`src/rtl/board_stream_out.sv`:
```
// board_stream_out: streams a packed 64-square board as one beat per square
// over a valid/ready interface, row-major from square 0 (a1) to 63 (h8).
//
// Optional feature: define BOARD_STREAM_SKIP_EMPTY_EN to pass over empty
// squares (code 0) without emitting a beat; out_last then marks the final
// occupied square.
//
// Ports:
//   clk        rising-edge clock
//   reset      synchronous, active-high reset
//   board_in   packed board, square i at [i*PIECE_WIDTH +: PIECE_WIDTH]
//   load       start request, accepted only in IDLE
//   busy       high from the cycle after an accepted load through the done pulse
//   out_valid  beat valid
//   out_ready  sink accepts beat
//   out_row    row of the beat (0 = white back rank)
//   out_col    column of the beat (0 = a-file)
//   out_piece  square code of the beat
//   out_last   final beat of the board
//   done       one-cycle pulse when the stream completes

`ifndef PIECE_BITS
`define PIECE_BITS 4
`endif
`ifndef WHITE_PAWN
`define WHITE_PAWN   1
`define WHITE_KNIGHT 2
`define WHITE_BISHOP 3
`define WHITE_ROOK   4
`define WHITE_QUEEN  5
`define WHITE_KING   6
`define BLACK_PAWN   9
`define BLACK_KNIGHT 10
`define BLACK_BISHOP 11
`define BLACK_ROOK   12
`define BLACK_QUEEN  13
`define BLACK_KING   14
`endif

module board_stream_out #(
    parameter int unsigned PIECE_WIDTH = `PIECE_BITS,
    parameter int unsigned BOARD_WIDTH = PIECE_WIDTH * 64
) (
    input  logic                   clk,
    input  logic                   reset,
    input  logic [BOARD_WIDTH-1:0] board_in,
    input  logic                   load,
    output logic                   busy,
    output logic                   out_valid,
    input  logic                   out_ready,
    output logic [2:0]             out_row,
    output logic [2:0]             out_col,
    output logic [PIECE_WIDTH-1:0] out_piece,
    output logic                   out_last,
    output logic                   done
);

    localparam int unsigned IDX_W   = 6;
    localparam int unsigned SQUARES = 64;
    localparam logic [IDX_W-1:0] LAST_IDX = IDX_W'(SQUARES - 1);

    typedef enum logic [1:0] {
        IDLE = 2'd0,
        SCAN = 2'd1,
        DONE = 2'd2
    } state_t;

    state_t                 state_q, state_d;
    logic [BOARD_WIDTH-1:0] shadow_q, shadow_d;
    logic [IDX_W-1:0]       idx_q, idx_d;
    logic                   busy_q, busy_d;
    logic                   valid_q, valid_d;
    logic [2:0]             row_q, row_d;
    logic [2:0]             col_q, col_d;
    logic [PIECE_WIDTH-1:0] piece_q, piece_d;
    logic                   last_q, last_d;
    logic                   done_q, done_d;

    // Candidate square for the next registered beat: square 0 of board_in
    // when loading, otherwise the square after the current index.
    logic [BOARD_WIDTH-1:0] src_board_c;
    logic [IDX_W-1:0]       src_idx_c;
    logic [PIECE_WIDTH-1:0] src_piece_c;
    logic                   src_emit_c;
    logic                   src_last_c;

`ifdef BOARD_STREAM_SKIP_EMPTY_EN
    logic [SQUARES-1:0] mask_q, mask_d;
    logic [SQUARES-1:0] occ_in_c;
    logic [SQUARES-1:0] src_mask_c;
    logic [SQUARES-1:0] src_above_c;
    logic               src_occ_c;

    // Occupancy of the incoming board, captured alongside the shadow copy.
    always_comb begin
        occ_in_c = '0;
        for (int i = 0; i < SQUARES; i++) begin
            occ_in_c[i] = |board_in[i*PIECE_WIDTH +: PIECE_WIDTH];
        end
    end
`endif

    // Decode of the candidate square.
    always_comb begin
        src_board_c = (state_q == IDLE) ? board_in : shadow_q;
        src_idx_c   = (state_q == IDLE) ? '0 : idx_q + IDX_W'(1);
        src_piece_c = src_board_c[int'(src_idx_c)*PIECE_WIDTH +: PIECE_WIDTH];
`ifdef BOARD_STREAM_SKIP_EMPTY_EN
        src_mask_c  = (state_q == IDLE) ? occ_in_c : mask_q;
        src_above_c = src_mask_c >> src_idx_c;
        src_occ_c   = |src_piece_c;
        src_emit_c  = src_occ_c;
        // Last when nothing occupied remains above this square.
        src_last_c  = src_occ_c && (src_above_c[SQUARES-1:1] == '0);
`else
        src_emit_c  = 1'b1;
        src_last_c  = (src_idx_c == LAST_IDX);
`endif
    end

    // Next-state and next-output logic.
    always_comb begin
        state_d  = state_q;
        shadow_d = shadow_q;
        idx_d    = idx_q;
        busy_d   = busy_q;
        valid_d  = valid_q;
        row_d    = row_q;
        col_d    = col_q;
        piece_d  = piece_q;
        last_d   = last_q;
        done_d   = 1'b0;
`ifdef BOARD_STREAM_SKIP_EMPTY_EN
        mask_d   = mask_q;
`endif

        case (state_q)
            IDLE: begin
                if (load) begin
                    state_d  = SCAN;
                    shadow_d = board_in;
`ifdef BOARD_STREAM_SKIP_EMPTY_EN
                    mask_d   = occ_in_c;
`endif
                    busy_d   = 1'b1;
                    idx_d    = src_idx_c;
                    valid_d  = src_emit_c;
                    row_d    = src_idx_c[5:3];
                    col_d    = src_idx_c[2:0];
                    piece_d  = src_piece_c;
                    last_d   = src_emit_c && src_last_c;
                end
            end

            SCAN: begin
                if (valid_q && out_ready && last_q) begin
                    state_d = DONE;
                    valid_d = 1'b0;
                    last_d  = 1'b0;
                    done_d  = 1'b1;
                end else if (!valid_q && idx_q == LAST_IDX) begin
                    // Scanned past the final square without emitting: empty board.
                    state_d = DONE;
                    last_d  = 1'b0;
                    done_d  = 1'b1;
                end else if (!valid_q || out_ready) begin
                    idx_d   = src_idx_c;
                    valid_d = src_emit_c;
                    row_d   = src_idx_c[5:3];
                    col_d   = src_idx_c[2:0];
                    piece_d = src_piece_c;
                    last_d  = src_emit_c && src_last_c;
                end
            end

            DONE: begin
                state_d = IDLE;
                busy_d  = 1'b0;
            end

            default: begin
                state_d = IDLE;
                busy_d  = 1'b0;
                valid_d = 1'b0;
                last_d  = 1'b0;
            end
        endcase
    end

    // State and registered outputs.
    always_ff @(posedge clk) begin
        if (reset) begin
            state_q  <= IDLE;
            shadow_q <= '0;
            idx_q    <= '0;
            busy_q   <= 1'b0;
            valid_q  <= 1'b0;
            row_q    <= '0;
            col_q    <= '0;
            piece_q  <= '0;
            last_q   <= 1'b0;
            done_q   <= 1'b0;
`ifdef BOARD_STREAM_SKIP_EMPTY_EN
            mask_q   <= '0;
`endif
        end else begin
            state_q  <= state_d;
            shadow_q <= shadow_d;
            idx_q    <= idx_d;
            busy_q   <= busy_d;
            valid_q  <= valid_d;
            row_q    <= row_d;
            col_q    <= col_d;
            piece_q  <= piece_d;
            last_q   <= last_d;
            done_q   <= done_d;
`ifdef BOARD_STREAM_SKIP_EMPTY_EN
            mask_q   <= mask_d;
`endif
        end
    end

    assign busy      = busy_q;
    assign out_valid = valid_q;
    assign out_row   = row_q;
    assign out_col   = col_q;
    assign out_piece = piece_q;
    assign out_last  = last_q;
    assign done      = done_q;

endmodule

```
`config.mk`:
```
export PLATFORM = asap7
export DESIGN_NAME = board_stream_out
export DESIGN_NICKNAME = d
export VERILOG_FILES = /design/src/rtl/board_stream_out.sv
export SDC_FILE = /design/constraint.sdc
export NUM_CORES = 1
export LEC_CHECK = 0
export BUFFER_PORTS_ARGS = -buffer_cell BUFx2_ASAP7_75t_R
export CAP_MARGIN = 20
export CORE_MARGIN = 1.2
export CORE_UTILIZATION = 50
export CORNER = TC
export CTS_CLUSTER_SIZE = 12
export DETAILED_ROUTE_END_ITERATION = 8
export GPL_ROUTABILITY_DRIVEN = 0
export PLACE_DENSITY = 0.74
export SYNTH_ARGS = -nofsm -noshare
export SYNTH_HDL_FRONTEND = slang
export SYNTH_SLANG_ARGS = --single-unit
```
`constraint.sdc`:
```
# times in ps, capacitances in fF
create_clock -name clk -period 460 [get_ports clk]
set_input_delay 138 -clock clk [delete_from_list [all_inputs] [get_ports clk]]
set_output_delay 138 -clock clk [all_outputs]
set_load 1 [all_outputs]
```
# Yosys cells after proc, flatten, opt, wreduce, memory -nomap -nowiden
# Index checks and enable logic that the tools add are counted.
# classes
addsub	1
eq_ne	12
shifts	1
mux	39
bitwise	2
n_reduce_logical	14
# op_table
operator	count
two-way mux 256 bit	1
variable part select 256 x 9 -> 4 bit	1
two-way mux 6 bit	5
two-way mux 3 bit	8
two-way mux 4 bit	4
== test 6 bit, second input constant	2
case mux 3 bit (2 select lines)	2
case mux 6 bit (2 select lines)	1
two-way mux 1 bit	10
!= test 3 bit, second input constant	3
!= test 2 bit, second input constant	4
case mux 4 bit (2 select lines)	1
adder 6 x 1 -> 6 bit, second input constant	1
two-way mux 2 bit	3
case mux 1 bit (3 select lines)	2
AND reduction 2 bit	3
AND reduction 5 bit	1
!= test 4 bit, second input constant	1
case mux 2 bit (2 select lines)	1
AND reduction 4 bit	1
logical AND 1 bit	3
AND reduction 3 bit	1
== test 2 x 1 -> 1 bit, second input constant	1
== test 2 bit, second input constant	1
7 further kinds	8
# totals
ff_bits	278
inputBits	260
output_inout_bits	14

# Longest topological paths before layout
# Gate-level depths: netlist (run 1).
# logic_depth
depth_word	7
mapped_depth	10

# Worst setup path after synthesis (run 1)
# OpenSTA, ideal clock, no wires.
# synth_path
path_type	input-to-reg
startpoint	input port out_ready
endpoint	register idx_q[3]
t_arrival_ps	314.2
slack_ps	125.6
path_stages	7
path_cell_list	INVx1 > OR3x1 > AND3x1 > OA21x2 > BUFx2 > NAND2x1 > OA211x2
# synth_via
elab_chain_len	4
# synth_rtl
element	line_no	rtl
start, declared	50	input logic out_ready,
logical AND 1 bit (2 in a row)	156	if (valid_q && out_ready && last_q) begin
!= test 2 bit (no line)	-	
AND reduction 5 bit (no line) (*)	-	
end signal, assigned	209	idx_q <= idx_d;
end, declared	70	logic [IDX_W-1:0] idx_q, idx_d;
# Mark *: on every way between the ends. The rest lies on a longest branch, timed or not.
# A chain may end at the register's enable or synchronous reset.

# Final worst setup path (run 1)
# layout_path
startpoint	register state_q[0]
endpoint	register shadow_q[103]
# layout_via
elab_chain_len	2
# layout_rtl
element	line_no	rtl
start, declared	68	state_t state_q, state_d;
start signal, assigned	207	state_q <= state_d;
logical NOT 2 bit	137	case (state_q)
AND reduction 2 bit (no line)	-	
end signal, assigned	208	shadow_q <= shadow_d;
end, declared	69	logic [BOARD_WIDTH-1:0] shadow_q, shadow_d;
# No other way between the ends.

==> metrics.yaml, run 1 <==
detailed_routing:
  drc: 0
  m3WireLength_um: 2330
  drt_iter0_drc: 498
  wl_per_cell_um: 2.97
  wl_m2_um: 2050
  ant_nets: 0
  routed-via-count: 15504
  dr_wl_m4_um: 764
  first_pass_iters: 4
  routed_wl_um: 5430
  routed_via_density: 8.49
clocking:
  postCtsHoldBufs: 0
  cts.sinks: 272
  clk_pin_slew_ps: 16
  cts_tree: "done"
  h-tree-depth: 2
  root_buffer: "BUFx4"
  clk_path_buf_depth: 3
  cts_buffers: 35
  insertion_delay_ps: 98
  postCtsSetupBuffers: 0
critical_path:
  worst_setup_path_start_kind: "register"
  path_max_fanout: 119
  ff2ff_setup_slack_ps: 3
  critPathKind: "reg2reg"
  cp-end-kind: "register"
  required_ps: 548
  worstReg2RegStart: "state_q[0]$_SDFFE_PP0P_"
  crit_arrival_ps: 545
  reg2regPathDepth: 4
  r2r_end: "shadow_q[103]$_SDFFE_PP0P_"
global_route:
  grt_pass1_wl_um: 7910
  grt-ovfl-total: 0
  grt_pass1_vias: 13602
  grt_max_degree: 120
  grtUsageTotal_pct: 12.9
die:
  initial_core_util_pct: 51.1
  rows: 72
  die_area_um2: 493
  die_y_um: 22.2
  die_w_um: 22.2
  fp.coreArea_um2: 384
  ios: 274
synth:
  ys.flop_type: "DFFHQNx1"
  syn_area_um2: 196
  ys_ff_latch: 272
  synth_seq_area_share_pct: 40.4
  yosysTopAreaCell: "DFFHQNx1"
  syn_nets: 1715
  yosys_warnings: 1
  ys_top_cells_by_area: "DFFHQNx1 (40%), OA211x2 (18%), NAND2x1 (12%)"
  syn_avg_cell_area_um2: 0.135
  postSynthCellCount: 1455
  yosysTopAreaCellShare_pct: 40.4
  async_flop_share_pct: 0
  synthDistinctLibCells: 38
timing:
  relSlewSlack_pct: -1.48
  clock_skew_ps: 6.86
  max_freq_ghz: 2.19
  tns_ps: 0
  hold_ws_ps: 69.5
  hold_viol_final: 0
  tightest_slew_ps: 325
  setup_viol: 0
  min_period_ps: 457
  report.final.slew_viol_count: 12
  period_share_pct: 99.4
  rsz0062_at_grt: "no"
power_and_ir_drop:
  p_sw_mw: 0.493
  power.density_nw_per_um2: 8140
  power_frac_clock_pct: 32.3
  leakage_nw: 186
  pwr-share-seq_pct: 45.4
  switching_share_pct: 27.2
  intPower_mw: 1.32
  p_comb_share_pct: 22.3
  ir_drop_mv: 2.95
outcome:
  violations: "max-slew violations"
  status: "finished, violations left"
layout:
  regArea_um2: 79.4
  final_common_cell: "OA211x2"
  antenna_cells: 0
  drive_gt1_share_pct: 50.1
  multiInputGateArea_um2: 103
  area_growth_pct: 13.4
  nFillCells: 2059
  nets: 1920
  layout_common_cells: "OA211x2 (308), BUFx2 (288), NAND2x1 (279)"
min_path:
  holdPathEnd: "idx_q[0]$_SDFFE_PP0P_"
  worstHoldStart: "reset"
  min_path_type: "in2reg"
  hold-path-cell-count: 2
place:
  dp.final_hpwl_um: 3820
  portBuffers: 273
run:
  drv_cap: 0
## flip-flops by register name (all words and copies together), names as in the netlist
signal     cells
out_piece      4
state_q        2
out_last       1
done           1
shadow_q     256
busy           1
idx_q          6
out_valid      1
## worst max-delay path, cell delays in order (launching register included)
cell,delay (ps)
DFFHQNx1,89
AND2x2,73
NAND2x1,51
BUFx10,47
OA211x2,87
## through the flow
stage,worst slack [ps],total power [mW],utilization [%],area [um^2],instances
global route,4.53,1.85,57.9,223,1827
global placement,69.0,1.24,55.7,214,1767
CTS,3.70,1.81,57.9,223,1827
detailed placement,61.7,1.24,55.7,214,1767
floorplan,126,1.15,-,196,1455
finish,2.64,1.81,57.9,223,1827
## routing by layer
| layer | vias up | share of wire (%) | track usage (%) |
|---|---|---|---|
| M1 | 5660 | - | - |
| M2 | 8321 | 38 | 31.6 |
| M3 | 1296 | 43 | 23.1 |
| M4 | 225 | 14 | 4.69 |
| M5 | 2 | 5.2 | 3.97 |
| M6 | 0 | 0 | 0 |
| M7 | - | 0 | 0 |
## power groups by stage
| stage | logic [mW] | registers (mW) | clock network, mW |
|---|---|---|---|
| 2_1_floorplan | 0.320 | 0.833 | 0 |
| 3_3_place_gp | 0.394 | 0.842 | 0 |
| 3_5_place_dp | 0.396 | 0.842 | 0 |
| 4_1_cts | 0.398 | 0.822 | 0.586 |
| 5_1_grt | 0.418 | 0.824 | 0.612 |
| 6_report | 0.404 | 0.822 | 0.585 |
## worst max path at each step
stage	from	endpoint	slack, ps	depth (start not counted)
4_1_cts	idx_q[0]$_SDFFE_PP0P_	out_col[0]	4	3
3_3_place_gp	idx_q[1]$_SDFFE_PP0P_	out_piece[3]$_SDFFE_PP0P_	69	7
5_1_grt	idx_q[0]$_SDFFE_PP0P_	out_col[0]	5	3
3_5_place_dp	idx_q[1]$_SDFFE_PP0P_	out_piece[3]$_SDFFE_PP0P_	62	7
6_report	state_q[0]$_SDFFE_PP0P_	shadow_q[103]$_SDFFE_PP0P_	3	4
2_1_floorplan	out_ready	idx_q[3]$_SDFFE_PP0P_	126	7
## synth_stat cells (3+ instances only)
| master | count |
|---|---|
| AOI211x1 | 4 |
| NAND2x1 | 279 |
| OA21x2 | 23 |
| AO31x2 | 4 |
| OR2x2 | 60 |
| OAI21x1 | 16 |
| OA211x2 | 308 |
| OR5x1 | 3 |
| AOI21x1 | 12 |
| AO22x1 | 3 |
| OA31x2 | 4 |
| AND3x1 | 24 |
| BUFx3 | 9 |
| OR4x1 | 9 |
| OA222x2 | 4 |
| BUFx6f | 3 |
| AO221x1 | 30 |
| INVx1 | 63 |
| OAI22x1 | 18 |
| XNOR2x2 | 6 |
| AOI22x1 | 7 |
| AO21x1 | 40 |
| AO32x1 | 7 |
| OR3x1 | 33 |
| BUFx2 | 129 |
| AND4x1 | 10 |
| NOR2x1 | 9 |
| DFFHQNx1 | 272 |
| AND2x2 | 38 |
| OA22x2 | 19 |
## kinds of logic (layout without fill, tap and decap cells)
logic type                after synthesis  in the layout  share of synthesized area (%)
and+or+nand+nor                       470            470                           21.3
buffers and inverters                 205            433                           6.85
AOI/OAI and AO/OA                     501            501                           30.9
DFF                                   272            272                           40.4
xor gates and xnor gates                7              7                          0.572
## timing repair
item                       4_1_cts  5_1_grt
gates resized for setup          1        2
setup endpoints to repair        1        1
gates cloned                     0        0
## layout make-up
type	instances	area share, %
Multi-Input combinational cell	978	46.5
Tap cell	144	1.89
Clock inverter	1	0.0328
Inverter	64	1.31
Sequential cell	272	35.7
Timing Repair Buffer	309	10.9
Clock buffer	59	3.72
Power figures use the tool's default switching activity.
==> run 2, diff against run 1 <==
CORE_UTILIZATION = 35   (was 50)
PLACE_DENSITY = unset   (was 0.74)
==> run 2 against run 1 <==
- the flow now finishes without violations
- global-route usage is 2.7 points lower
- largest power group unchanged
- non-clock buffer count is 2 higher
- sequential power hardly changed
- cell area is 0.81% higher
- worst setup slack better by 22 ps
- cell count is 0.60% higher
- register-to-register slack better by 31 ps
- sequential share of layout area is 0.29 points lower
==> metrics.yaml, run 2 (synthesis gave the netlist of run 1 again) <==
outcome:
  status: "complete, no violations"
place:
  dp.final_hpwl_um: 4220  # +10%
  portBuffers: 273  # unchanged
  dp.cells: 1797  # +1.7%
  place_area_um2: 215  # +0.38%
  dp_slack_ps: 53.2  # -8.49 ps
layout:
  regArea_um2: 79.4  # unchanged
  antenna_cells: 0  # unchanged
  area_growth_pct: 14.3
  post_layout_nonfiller_instances: 1838  # +0.60%
  nFillCells: 2705  # +31%
  drive_gt1_share_pct: 49.6  # -0.57 points
  multiInputGateArea_um2: 103  # unchanged
  nets: 1913  # -0.36%
  fin_area_um2: 224  # +0.81%
  final_common_cell: "OA211x2"
  final_core_util_pct: 40.5  # -17 points
  layout_common_cells: "OA211x2 (308), BUFx2 (284), NAND2x1 (279)"
  regMostFlops: "shadow_q"
  largest_reg_flops: 256  # unchanged
timing:
  hold_ws_ps: 71.3  # +1.78 ps
  relSlewSlack_pct: 34.2  # +36 points
  tightest_slew_ps: 210  # -114 ps
  min_period_ps: 435  # -22.2 ps
  tns_ps: 0  # unchanged
  rsz0062_at_grt: "no"
  setup_viol: 0  # unchanged
  worst_slack_ps: 24.9  # +22.2 ps
  max_freq_ghz: 2.30  # +5.1%
  period_share_pct: 94.6  # -4.8 points
  report.final.slew_viol_count: 0  # -12
  clock_skew_ps: 11.5  # +4.63 ps
  hold_viol_final: 0  # unchanged
detailed_routing:
  drt_iter0_drc: 470  # -5.6%
  ant_nets: 0  # unchanged
  routed-via-count: 15605  # +0.65%
  first_pass_iters: 4  # unchanged
  routed_wl_um: 5990  # +10%
  drc: 0  # unchanged
  dr_wl_m4_um: 576  # -25%
  routed_via_density: 8.49  # about the same
  wl_m2_um: 2450  # +20%
  m3WireLength_um: 2660  # +14%
  wl_per_cell_um: 3.26  # +9.7%
clocking:
  insertion_delay_ps: 99  # about the same
  clk_path_buf_depth: 3  # unchanged
  postCtsHoldBufs: 0  # unchanged
  clk_pin_slew_ps: 15  # -2 ps
  cts_buffers: 26  # -26%
  h-tree-depth: 1  # -1
  cts.sinks: 272  # unchanged
  root_buffer: "BUFx8"
  cts_tree: "done"
global_route:
  grt_pass1_wl_um: 8470  # +7.1%
  grtUsageTotal_pct: 10.1  # -2.7 points
  grt_pass1_vias: 13637  # +0.26%
  grt_max_degree: 131  # +9.2%
  grt-ovfl-total: 0  # unchanged
die:
  die_area_um2: 680  # +38%
  fp.coreArea_um2: 554  # +44%
  die_y_um: 26.1  # +17%
  die_w_um: 26.1  # +17%
  rows: 87  # +21%
  ios: 274  # unchanged
  initial_core_util_pct: 35.4  # -16 points
critical_path:
  worst_setup_path_start_kind: "register"
  path_max_fanout: 12  # -90%
  critPathKind: "reg2out"
  cp-end-kind: "output pin"
  required_ps: 322  # -226 ps
  worstReg2RegStart: "idx_q[0]$_SDFFE_PP0P_"
  crit_arrival_ps: 297  # -248 ps
  crit_start: "idx_q[2]$_SDFFE_PP0P_"
power_and_ir_drop:
  leakage_nw: 189  # +1.6%
  finalPower_mw: 1.90  # +5.2%
  power.density_nw_per_um2: 8490  # +4.4%
  ir_drop_mv: 2.79  # -5.4%
min_path:
  min_path_type: "in2reg"
  worstHoldStart: "board_in[188]"
run:
  drv_cap: 0  # unchanged
run 2: changes by cell type in the layout (fill, tap and decap cells not counted), moves of 3 or more:
cell	delta
BUFx16f	+23
BUFx8	-29
BUFx2	-4
BUFx6f	+3
BUFx4f	-4
BUFx4	-5
run 2: cell type report:
type	count	share of cell area [%]
repair buffers	311	10.8
well taps	174	2.26
flip-flops and latches	272	35.4
inverters	64	1.30
clock inverters	2	0.201
multi-input cells	978	46.1
clock buffers	37	3.88
run 2: final timing paths:
kind                                      to  slack [ps]  cells past startpoint
setup / recovery                  out_col[2]          25                      2
hold / removal    shadow_q[188]$_SDFFE_PP0P_          71                      2
setup reg to reg   out_piece[0]$_SDFFE_PP0P_          34                      8
hold reg to reg        out_last$_SDFFE_PP0P_          74                      2
run 2: repair_timing:
item / CTS / global route
endpoints found under the setup margin: 1 / 1
gates resized for setup: 2 / 1
setup buffers: 0 / 2
run 2: critical path: stages, from the launching register on:
cell and delay (ps):
DFFHQNx1 95, INVx1 62, BUFx2 40
run 2: per-layer routing:
metal	track usage, %	share of wire, %
M7	0	0
M6	0	0
M5	3.02	5.1
M4	2.86	9.6
M3	18.8	44
M2	25.0	41
run 2: report_power, final:
part	switching (mW)	internal [mW]	leakage, nW
sequential	0.0438	0.780	61.8
clock	0.282	0.390	13.6
combinational	0.199	0.210	114
total	0.525	1.38	189
==> run 3, diff against run 2 <==
CTS_BUF_LIST = BUFx4_ASAP7_75t_R   (was unset)
clock period = 544 ps   (was 460 ps; I/O delays follow)
==> run 3 against run 2 <==
- first-iteration DRC count shrank 5.1%
- clock skew fell by 4.2 ps
- sequential share of layout area increased by 0.32 points
- critical path type unchanged
- wire length fell by 0.25%
- largest power group unchanged
- cell count rose by 2.1%
- critical path depth unchanged
==> metrics.yaml, run 3 (synthesis gave the netlist of run 1 again) <==
outcome:
  status: "complete, no violations"
layout:
  antenna_cells: 0  # unchanged
  fin_area_um2: 222  # -0.90%
  final_common_cell: "OA211x2"
  regMostFlops: "shadow_q"
  nets: 1930  # +0.89%
  area_growth_pct: 13.3
  final_core_util_pct: 40.1  # -0.37 points
  post_layout_nonfiller_instances: 1876  # +2.1%
  layout_common_cells: "OA211x2 (308), NAND2x1 (279), BUFx2 (273)"
  nFillCells: 2791  # +3.2%
  largest_reg_flops: 256  # unchanged
  drive_gt1_share_pct: 50.7  # +1.1 points
critical_path:
  worst_setup_path_start_kind: "register"
  required_ps: 381  # +59 ps
  cp-end-kind: "output pin"
  crit_arrival_ps: 335  # +38 ps
  path_max_fanout: 28  # +16
  critPathKind: "reg2out"
die:
  die_area_um2: 680  # unchanged
  fp.coreArea_um2: 554  # unchanged
  ios: 274  # unchanged
  initial_core_util_pct: 35.4  # unchanged
  die_w_um: 26.1  # unchanged
  die_y_um: 26.1  # unchanged
  rows: 87  # unchanged
clocking:
  h-tree-depth: 2  # +1
  clk_pin_slew_ps: 19  # +4 ps
  postCtsSetupBuffers: 0  # unchanged
  cts_resized: 0  # -2
  root_buffer: "BUFx4"
  insertion_delay_ps: 102  # +3 ps
  cts_tree: "done"
  cts.sinks: 272  # unchanged
  clk_path_buf_depth: 3  # unchanged
  postCtsHoldBufs: 0  # unchanged
  cts_buffers: 50  # +92%
timing:
  tns_ps: 0  # unchanged
  tightest_slew_ps: 171  # -39.1 ps
  rsz0062_at_grt: "no"
  relSlewSlack_pct: 46.5  # +12 points
  max_freq_ghz: 2.01
  setup_viol: 0  # unchanged
  min_period_ps: 498
  worst_slack_ps: 46.1  # +21.3 ps
  hold_viol_final: 0  # unchanged
  clock_skew_ps: 7.31  # -4.19 ps
  hold_ws_ps: 74.0  # +2.72 ps
  period_share_pct: 91.5
  report.final.slew_viol_count: 0  # unchanged
power_and_ir_drop:
  leakage_nw: 183  # -3.4%
  finalPower_mw: 1.50  # -21%
  power.density_nw_per_um2: 6770  # -20%
  ir_drop_mv: 1.46  # -48%
global_route:
  grt_pass1_vias: 13801  # +1.2%
  grt_pass1_wl_um: 8510  # +0.41%
  grt_max_degree: 93  # -29%
  grt-ovfl-total: 0  # unchanged
  grtUsageTotal_pct: 10.2  # +0.12 points
detailed_routing:
  routed-via-count: 15593  # -0.077%
  dr_wl_m4_um: 634  # +10%
  drc: 0  # unchanged
  ant_nets: 0  # unchanged
  wl_per_cell_um: 3.18  # -2.3%
  routed_via_density: 8.31  # -2.1%
  first_pass_iters: 4  # unchanged
  drt_iter0_drc: 446  # -5.1%
  wl_m2_um: 2430  # -0.98%
  m3WireLength_um: 2570  # -3.1%
  routed_wl_um: 5980  # -0.25%
place:
  place_area_um2: 214  # -0.39%
  portBuffers: 273  # unchanged
  dp_slack_ps: 104  # +50.4 ps
  dp.final_hpwl_um: 4280  # +1.6%
  dp.cells: 1792  # -0.28%
run:
  drv_cap: 0  # unchanged
min_path:
  min_path_type: "reg2reg"
## run 3: cell count changes in the layout (fill, tap and decap cells not counted), sizes merged
cell and delta:
INV +8, BUF +31, CKINVDC -1
## run 3: critical path: stages, from the launching register on
cell and delay (ps):
DFFHQNx2 116, INVx2 69, BUFx2 38
## run 3: path summary, 6_finish.rpt
check                           cells after the start                         to  slack, ps                   from
worst min-delay path                                2      out_last$_SDFFE_PP0P_         74  out_last$_SDFFE_PP0P_
worst max register to register                      7  out_piece[3]$_SDFFE_PP0P_         88  idx_q[1]$_SDFFE_PP0P_
worst min register to register                      2      out_last$_SDFFE_PP0P_         74  out_last$_SDFFE_PP0P_
worst max-delay path                                2                 out_col[1]         46  idx_q[1]$_SDFFE_PP0P_
## run 3: power breakdown
group          total [mW]  leakage [nW]  switching [mW]  internal (mW)
Clock               0.471          9.44           0.224          0.247
Combinational       0.338           111           0.163          0.176
Sequential          0.695          61.8          0.0406          0.655
Total                1.50           183           0.427           1.08
## run 3: layout make-up
cell class              count  area [um^2]  share of cell area [%]
multi-input cells         978          103                    46.6
well taps                 174         5.07                    2.28
inverters                  64         2.87                    1.29
repair buffers            304         23.3                    10.5
clock buffers              75         7.65                    3.44
flip-flops and latches    272         79.4                    35.7
clock inverters             9        0.539                   0.243
## run 3: layer usage
metal  up-vias  global-route usage (%)
M2        8553                    24.8
M7           -                       0
M6           0                       0
M4         255                    3.57
M5           2                    3.86
M3        1094                    18.3
M1        5689                       -
